--- config.mk ---
export PLATFORM = ihp-sg13g2
export DESIGN_NAME = ex_issue_ctrl
export DESIGN_NICKNAME = d
export VERILOG_FILES = /design/src/rtl/scc_pkg.sv /design/src/rtl/cond_eval.sv /design/src/rtl/ex_issue_ctrl.sv
export SDC_FILE = /design/constraint.sdc
export NUM_CORES = 1
export LEC_CHECK = 0
export BUFFER_PORTS_ARGS = -buffer_cell sg13g2_buf_2
export CAP_MARGIN = 25
export CORE_AREA = 20 20 83 86
export CTS_BUF_LIST = sg13g2_buf_4 sg13g2_buf_8
export CTS_CLUSTER_SIZE = 8
export DETAILED_ROUTE_END_ITERATION = 7
export DIE_AREA = 0 0 103 106
export PLACE_DENSITY = 0.8
export SLEW_MARGIN = 5
export SYNTH_ARGS = -nofsm -noshare
export SYNTH_HDL_FRONTEND = slang
export SYNTH_SLANG_ARGS = --single-unit
export TNS_END_PERCENT = 20
--- constraint.sdc ---
create_clock -name clk -period 1.1 [get_ports clk]
set_input_delay 0.22 -clock clk [delete_from_list [all_inputs] [get_ports clk]]
set_output_delay 0.22 -clock clk [all_outputs]
set_load 0.05 [all_outputs]
--- src/rtl/scc_pkg.sv ---
// Shared encodings for the EX issue controller: decode classes, branch conditions,
// flag bit positions and FSM states.
package scc_pkg;

    localparam logic [1:0] CLS_ALU  = 2'b00;
    localparam logic [1:0] CLS_MEM  = 2'b01;
    localparam logic [1:0] CLS_BR   = 2'b10;
    localparam logic [1:0] CLS_CTRL = 2'b11;

    localparam logic [3:0] OP_HALT = 4'hF;

    localparam logic [3:0] COND_EQ = 4'h0;
    localparam logic [3:0] COND_NE = 4'h1;
    localparam logic [3:0] COND_CS = 4'h2;
    localparam logic [3:0] COND_CC = 4'h3;
    localparam logic [3:0] COND_MI = 4'h4;
    localparam logic [3:0] COND_PL = 4'h5;
    localparam logic [3:0] COND_VS = 4'h6;
    localparam logic [3:0] COND_VC = 4'h7;
    localparam logic [3:0] COND_HI = 4'h8;
    localparam logic [3:0] COND_LS = 4'h9;
    localparam logic [3:0] COND_GE = 4'hA;
    localparam logic [3:0] COND_LT = 4'hB;
    localparam logic [3:0] COND_GT = 4'hC;
    localparam logic [3:0] COND_LE = 4'hD;
    localparam logic [3:0] COND_AL = 4'hE;
    localparam logic [3:0] COND_NV = 4'hF;

    localparam int FLAG_N = 3;
    localparam int FLAG_Z = 2;
    localparam int FLAG_C = 1;
    localparam int FLAG_V = 0;

    typedef enum logic [1:0] {
        ST_RUN      = 2'd0,
        ST_MEM_WAIT = 2'd1,
        ST_FLUSH    = 2'd2,
        ST_HALTED   = 2'd3
    } state_t;

endpackage

--- src/rtl/cond_eval.sv ---
// Combinational branch-condition evaluator: (b_cond, {N,Z,C,V}) -> taken.
module cond_eval
    import scc_pkg::*;
(
    input  logic [3:0] b_cond,
    input  logic [3:0] flags,
    output logic       taken
);

    logic n, z, c, v;
    assign n = flags[FLAG_N];
    assign z = flags[FLAG_Z];
    assign c = flags[FLAG_C];
    assign v = flags[FLAG_V];

    always_comb begin
        taken = 1'b0;
        case (b_cond)
            COND_EQ: taken = z;
            COND_NE: taken = !z;
            COND_CS: taken = c;
            COND_CC: taken = !c;
            COND_MI: taken = n;
            COND_PL: taken = !n;
            COND_VS: taken = v;
            COND_VC: taken = !v;
            COND_HI: taken = c && !z;
            COND_LS: taken = !c || z;
            COND_GE: taken = (n == v);
            COND_LT: taken = (n != v);
            COND_GT: taken = !z && (n == v);
            COND_LE: taken = z || (n != v);
            COND_AL: taken = 1'b1;
            default: taken = 1'b0;
        endcase
    end

endmodule

--- src/rtl/ex_issue_ctrl.sv ---
// EX-stage issue controller: accepts decoded instructions, drives EX strobes, memory
// handshake, branch flush and halt. Define EX_CTRL_PERF_CNT_EN to build the stall counter.
module ex_issue_ctrl
    import scc_pkg::*;
#(
    parameter int FLUSH_CYCLES = 2,
    parameter int CNT_W        = 16
) (
    input  logic             clk,
    input  logic             rst_n,
    input  logic             id_valid,
    output logic             id_ready,
    input  logic [1:0]       id_1ld,
    input  logic             id_special,
    input  logic [3:0]       id_2ld,
    input  logic [3:0]       id_b_cond,
    input  logic [2:0]       id_dest_reg,
    input  logic [3:0]       flags,
    output logic             ex_issue,
    output logic             ex_wr_en,
    output logic [2:0]       ex_wr_reg,
    output logic             mem_req,
    output logic             mem_we,
    input  logic             mem_ack,
    output logic             branch_taken,
    output logic             flush,
    output logic             halted,
    output logic [CNT_W-1:0] stall_cycles
);

    localparam int FC_W = (FLUSH_CYCLES > 1) ? $clog2(FLUSH_CYCLES) : 1;

    state_t          state;
    logic            flags_pend;
    logic [FC_W-1:0] flush_cnt;
    logic [2:0]      mem_dest;
    logic            accept;
    logic            cond_taken;

    // A branch must see flags written by the ALU op just issued, so it waits one cycle.
    assign id_ready = (state == ST_RUN) && !(flags_pend && (id_1ld == CLS_BR));
    assign accept   = id_valid && id_ready;

    cond_eval u_cond_eval (
        .b_cond (id_b_cond),
        .flags  (flags),
        .taken  (cond_taken)
    );

    always_ff @(posedge clk or negedge rst_n) begin
        if (!rst_n) begin
            state        <= ST_RUN;
            flags_pend   <= 1'b0;
            flush_cnt    <= '0;
            mem_dest     <= '0;
            ex_issue     <= 1'b0;
            ex_wr_en     <= 1'b0;
            ex_wr_reg    <= '0;
            mem_req      <= 1'b0;
            mem_we       <= 1'b0;
            branch_taken <= 1'b0;
            flush        <= 1'b0;
            halted       <= 1'b0;
        end else begin
            ex_issue     <= 1'b0;
            ex_wr_en     <= 1'b0;
            branch_taken <= 1'b0;
            flags_pend   <= 1'b0;
            case (state)
                ST_RUN: begin
                    if (accept) begin
                        case (id_1ld)
                            CLS_ALU: begin
                                ex_issue   <= 1'b1;
                                ex_wr_en   <= 1'b1;
                                ex_wr_reg  <= id_dest_reg;
                                flags_pend <= 1'b1;
                            end
                            CLS_MEM: begin
                                ex_issue <= 1'b1;
                                mem_req  <= 1'b1;
                                mem_we   <= id_2ld[0];
                                mem_dest <= id_dest_reg;
                                state    <= ST_MEM_WAIT;
                            end
                            CLS_BR: begin
                                if (cond_taken) begin
                                    branch_taken <= 1'b1;
                                    flush        <= 1'b1;
                                    flush_cnt    <= FC_W'(FLUSH_CYCLES - 1);
                                    state        <= ST_FLUSH;
                                end
                            end
                            default: begin
                                if (id_special && (id_2ld == OP_HALT)) begin
                                    halted <= 1'b1;
                                    state  <= ST_HALTED;
                                end
                            end
                        endcase
                    end
                end
                ST_MEM_WAIT: begin
                    // mem_req is always high here, so any ack completes the request.
                    if (mem_ack) begin
                        mem_req <= 1'b0;
                        mem_we  <= 1'b0;
                        if (!mem_we) begin
                            ex_wr_en  <= 1'b1;
                            ex_wr_reg <= mem_dest;
                        end
                        state <= ST_RUN;
                    end
                end
                ST_FLUSH: begin
                    if (flush_cnt == '0) begin
                        flush <= 1'b0;
                        state <= ST_RUN;
                    end else begin
                        flush_cnt <= flush_cnt - 1'b1;
                    end
                end
                ST_HALTED: state <= ST_HALTED;
                default:   state <= ST_RUN;
            endcase
        end
    end

`ifdef EX_CTRL_PERF_CNT_EN
    logic [CNT_W-1:0] stall_q;

    always_ff @(posedge clk or negedge rst_n) begin
        if (!rst_n) begin
            stall_q <= '0;
        end else if (id_valid && !id_ready && (stall_q != '1)) begin
            stall_q <= stall_q + 1'b1;
        end
    end

    assign stall_cycles = stall_q;
`else
    assign stall_cycles = '0;
`endif

endmodule
==> results of run 1 <==
## tightest hold or removal path, delay by kind of cell
family / cells / cell delay (ps)
AOI/OAI and AO/OA: 1 / 40
buffers and inverters: 1 / 60
and+or+nand+nor: 1 / 40
## final timing paths
kind	end	slack, ps
max in group asynchronous	ex_wr_reg[2]	600
min reg2reg	halted	290
max reg2reg	ex_wr_reg[0]	130
min	mem_we	210
min in group asynchronous	halted	220
max	id_ready	90
## layout by cell type, fill, tap and decap left out, types with 2 or more instances in the layout
master,n
buf_2,32
nor3_1,2
nor2_1,3
mux2_1,11
a21o_1,3
nand4_1,5
nand2b_1,7
tielo,16
nand2_1,10
buf_1,6
nor2b_1,2
buf_4,6
dfrbpq_1,16
xnor2_1,2
a21oi_1,5
nand3_1,2
o21ai_1,8
and2_1,3
inv_1,11
## final cells by class
class	instances	area, µm²	area share, %
clock inverter	3	16.3	0.706
multi-input combinational	76	880	38.1
tie	16	116	5.02
inverter	8	43.5	1.88
sequential	17	835	36.1
timing repair buffer	39	348	15.1
clock buffer	5	72.6	3.14
## metal layers
layer   wire length (µm)  vias up  track usage [%]
Metal5                 0        -                0
Metal4                49        0                0
Metal3              1720       11             8.16
Metal2              2060      402             13.7
Metal1                 -      479                -
## cells in the mapped netlist (2+ instances only)
cell	count
nor2b_1	2
nor2_1	3
nand4_1	5
dfrbpq_1	17
inv_1	8
nor3_1	2
nand2b_1	7
mux2_1	11
nand2_1	10
a21oi_1	5
buf_1	16
a21o_1	3
o21ai_1	8
xnor2_1	2
nand3_1	2
and2_1	3
## kinds of logic after synthesis
group / Yosys count / share of synthesized area, %
and+or+nand+nor: 43 / 22.0
buffers and inverters: 24 / 8.49
AOI/OAI and AO/OA: 18 / 9.85
DFF: 17 / 44.3
muxes: 12 / 12.6
xor gates and xnor gates: 3 / 2.32
other: 1 / 0.386
## report_power, final
part / switching, W / internal, W / total (W)
Clock: 0.000147 / 0.000175 / 0.000322
Combinational: 0.000411 / 0.000234 / 0.000644
Sequential: 0.0000564 / 0.00106 / 0.00112
## stage by stage
| stage | setup TNS, ps | area, µm² |
|---|---|---|
| 4_1_cts | 0 | 2300 |
| 2_1_floorplan | 0 | 1990 |
| 6_report | 0 | 2310 |
| 5_1_grt | 0 | 2310 |
| 3_3_place_gp | 0 | 2210 |
| 3_5_place_dp | -53.6 | 2210 |
## timing repair
action,CTS,global route
endpoints found under the setup margin,0,1
gates resized for setup,0,3
endpoints found under the hold margin,0,0
==> out/qor.yml, run 1 <==
finish:
  final.fill_count: 215
  final_nets: 185
  stdcell_count: 164
  area_delta_synth_final_pct: 23.0
  utilization_pct: 61.3
  drive_above_1_share_pct: 26.2
  antenna_cells: 0
synthesis:
  yosys_register_bits: 17
  synth_seq_area_share_pct: 44.3
  syn_avg_cell_area_um2: 15.9
  synth_area_leader_cell: "dfrbpq_1"
  syn_area_um2: 1880
  synthFlopType: "dfrbpq_1"
  synth.area.top_cells: "dfrbpq_1 (44%), mux2_1 (11%), buf_1 (6.2%)"
  yosysTopAreaCellShare_pct: 44.3
  syn_inst: 118
  synth_cell_types: 30
  ys_warn_count: 1
outcome:
  status: "finished clean"
worst_setup_path:
  cp-start-kind: "flip-flop"
  critPathLaunch: "state[0]"
  crit_fanout: 5
  arrival_ps: 790
  r2r_cells: 5
  critPathMaxStageDelay_ps: 200
  cp_cell_sequence: "nor2_2 > buf_2 > and2_1 > buf_4"
  crit_family: "buffers and inverters"
  critPathSlowestCell: "dfrbpq_2"
  rr_startpoint: "state[0]"
  cp.required_ps: 880
  crit_buf_inv: 2
  path_class: "reg2out"
  worst-path-stages: 4
  worst_setup_path_end_kind: "primary output"
global_routing:
  grt_usage_pct: 5.27
  grt_pass1_wl_um: 6110
  gr-total-overflow: 0
  antenna_found_initial: 0
  grt_max_degree: 9
  first_global_vias: 975
drt:
  antenna_left: 0
  drtPass1Iterations: 4
  vias: 892
  via_per_inst: 5.44
  initialDrtViolationCount: 40
  drcViolationCount: 0
  routed_wl_um: 3840
  wire_per_inst_um: 23.4
sta:
  period_needed_ps: 1010
  worst_pin_slew_ps: 216
  fin_worst_skew_ps: 2.51
  rsz0062_at_grt: "no"
  fmaxAchievable_mhz: 985
  drv_fanout: 0
  setup_viol: 0
  slew_headroom_pct: 91.4
  postLayoutSetupSlackWorst_ps: 85.0
  finalCritPeriodShare_pct: 92.3
  hold_viol: 0
  slew_viol_final: 0
  hold_ws_ps: 210
die:
  tap_cells: 0
  num_rows: 16
  num_io_pins: 49
  die_h_um: 106
  core_area_um2: 3770
  start_util_pct: 49.8
  die_area_um2: 10900
  fp.dieW_um: 103
place:
  io_buffer_count: 32
  hpwl_um: 3250
  dp.cells: 156
  pre_cts_ws_ps: -20.9
  place_congestion: 0.545
clock_tree:
  cts_setup_buffers: 0
  cts.clk_slew.worst_paths_ps: 40
  cts_root_buffer: "buf_4"
  clk_latency_ps: 180
  cts_made_buffers: 5
  clock_path_buffers: 2
  cts_tree: "built"
  clock-sinks: 17
  hold_buffers: 0
  htree_levels: 2
min_path:
  hold_class: "in2reg"
  hold_depth: 3
  min_from: "id_2ld[0]"
power_and_ir_drop:
  leakage_nw: 101
  pwr_density_cell_nw_per_um2: 903
  ir_drop_uv: 4900
  finalPower_w: 0.00209
run:
  drv_cap: 0
Power figures use the tool's default switching activity.
==> inputs of run 2 (changes only) <==
Settings changed: CORE_AREA 20 20 83 86 to 35 35 98 101, DIE_AREA 0 0 103 106 to 0 0 133 136, PLACE_DENSITY 0.8 to 0.86.
==> run 2 against run 1 <==
Hold slack got worse by 2.5 ps. Non-clock buffer count decreased by 1. Power rose by 1.1%. Critical path type unchanged. Largest cell class unchanged. Largest power group unchanged.
==> out/qor.yml, run 2 (synthesis gave the netlist of run 1 again) <==
outcome:
  status: "finished clean"
global_routing:
  antenna_found_initial: 0
  grt_usage_pct: 3.67
  gr-total-overflow: 0
  first_global_vias: 919
  grt_pass1_wl_um: 6880
  grt_max_degree: 9
place:
  pre_cts_ws_ps: 5.92
  dpl-instance-area_um2: 2210
  hpwl_um: 4310
  io_buffer_count: 32
  place_congestion: 0.584
die:
  num_rows: 16
  die_area_um2: 18100
  fp.dieW_um: 133
  start_util_pct: 49.4
  num_io_pins: 49
  die_h_um: 136
  core_area_um2: 3800
  tap_cells: 0
min_path:
  hold_depth: 2
  hold_class: "in2reg"
  min_from: "id_1ld[1]"
  min_to: "ex_issue"
drt:
  drcViolationCount: 0
  wl_metal2_um: 2400
  drtPass1Iterations: 4
  initialDrtViolationCount: 35
  wire_per_inst_um: 29.7
  antenna_left: 0
  wl_metal3_um: 2400
  vias: 894
  highest_layer: "Metal4"
  routed_wl_um: 4840
  routed-wl-metal4_um: 47
  via_per_inst: 5.48
power_and_ir_drop:
  p_switching_w: 0.000639
  leakage_nw: 105
  ir_drop_uv: 1990
  swShare_pct: 30.3
  seq_power_share_pct: 53.3
  clock_power_share_pct: 15.0
  combPwrFrac_pct: 31.7
  pwr_density_cell_nw_per_um2: 916
  finalPower_w: 0.00211
  intPower_w: 0.00147
finish:
  layout_commonest_cell: "buf_2"
  final_nets: 184
  drive_above_1_share_pct: 25.8
  utilization_pct: 60.5
  final.fill_count: 213
  antenna_cells: 0
  area_delta_synth_final_pct: 22.5
  stdcell_area_um2: 2300
  most-common-layout-cells: "buf_2 (32), dfrbpq_1 (17), tielo (16)"
worst_setup_path:
  r2r_slack_ps: 70
  cp-start-kind: "flip-flop"
  arrival_ps: 820
  crit_fanout: 5
  r2r_cells: 5
  r2r-end: "ex_wr_reg[2]"
  cp.required_ps: 880
  rr_startpoint: "state[0]"
  path_class: "reg2out"
  worst_setup_path_end_kind: "primary output"
clock_tree:
  cts.clk_slew.worst_paths_ps: 40
  htree_levels: 2
  clock_path_buffers: 2
  cts_made_buffers: 5
  cts_setup_buffers: 0
  clk_latency_ps: 180
  cts_root_buffer: "buf_4"
  clock-sinks: 17
  cts_tree: "built"
sta:
  fmaxAchievable_mhz: 962
  finalCritPeriodShare_pct: 94.5
  postLayoutSetupSlackWorst_ps: 60.8
  rsz0062_at_grt: "yes"
  hold_viol: 0
  period_needed_ps: 1040
  setup_tns_ps: 0
  slew_viol_final: 0
  slew_headroom_pct: 91.1
  setup_viol: 0
  worst_pin_slew_ps: 223
  fin_worst_skew_ps: 2.72
  drv_fanout: 0
run:
  drv_cap: 0
run 2: cell types whose count changed in the layout (fill, tap and decap cells not counted), sizes merged:
| cell | previous run | this run |
|---|---|---|
| buf | 44 | 43 |
run 2: through the flow:
| step | hold slack, ps | instances |
|---|---|---|
| after floorplan | 276 | 133 |
| after global placement | 272 | 155 |
| after detailed placement | 274 | 155 |
| after CTS | 205 | 163 |
| after global routing | 208 | 163 |
| final | 207 | 163 |
run 2: worst max-delay path: stages (launching register included):
cell	delay [ps]
dfrbpq_1	220
nor2_2	90
buf_2	110
and2_1	100
buf_4	120
run 2: power groups by stage:
stage	Sequential [W]	Combinational, W	Clock, W
after global routing	0.00114	0.000713	0.000350
after detailed placement	0.00114	0.000662	0
final	0.00112	0.000669	0.000316
after floorplan	0.00130	0.000287	0
after CTS	0.00113	0.000665	0.000324
after global placement	0.00113	0.000638	0
run 2: worst max path at each step:
stage | startpoint | slack [ps] | to | cells past startpoint
4_1_cts | state[0] | 9 | id_ready | 4
3_3_place_gp | id_b_cond[1] | 50 | branch_taken | 5
2_1_floorplan | state[1] | 120 | ex_wr_reg[0] | 5
5_1_grt | state[0] | -7 | ex_wr_reg[2] | 5
6_report | state[0] | 60 | id_ready | 4
3_5_place_dp | id_b_cond[3] | 6 | branch_taken | 6
run 2: repair_timing:
item,CTS,global route
resized for setup,0,2
hold buffers,0,0
endpoints found under the setup margin,0,2
hold endpoints to repair,0,0
run 2: metal layers:
layer / vias up / track usage, %
Metal4: 0 / 0
Metal5: - / 0
Metal1: 478 / -
Metal2: 403 / 8.67
Metal3: 13 / 6.27
run 2: final cells by class:
| cell class | instances | area, µm² | share of cell area, % |
|---|---|---|---|
| inverters | 8 | 43.5 | 1.89 |
| clock inverters | 3 | 16.3 | 0.709 |
| clock buffers | 5 | 72.6 | 3.15 |
| multi-input cells | 76 | 880 | 38.2 |
| tie cells | 16 | 116 | 5.04 |
| repair buffers | 38 | 341 | 14.8 |
| flip-flops and latches | 17 | 833 | 36.2 |
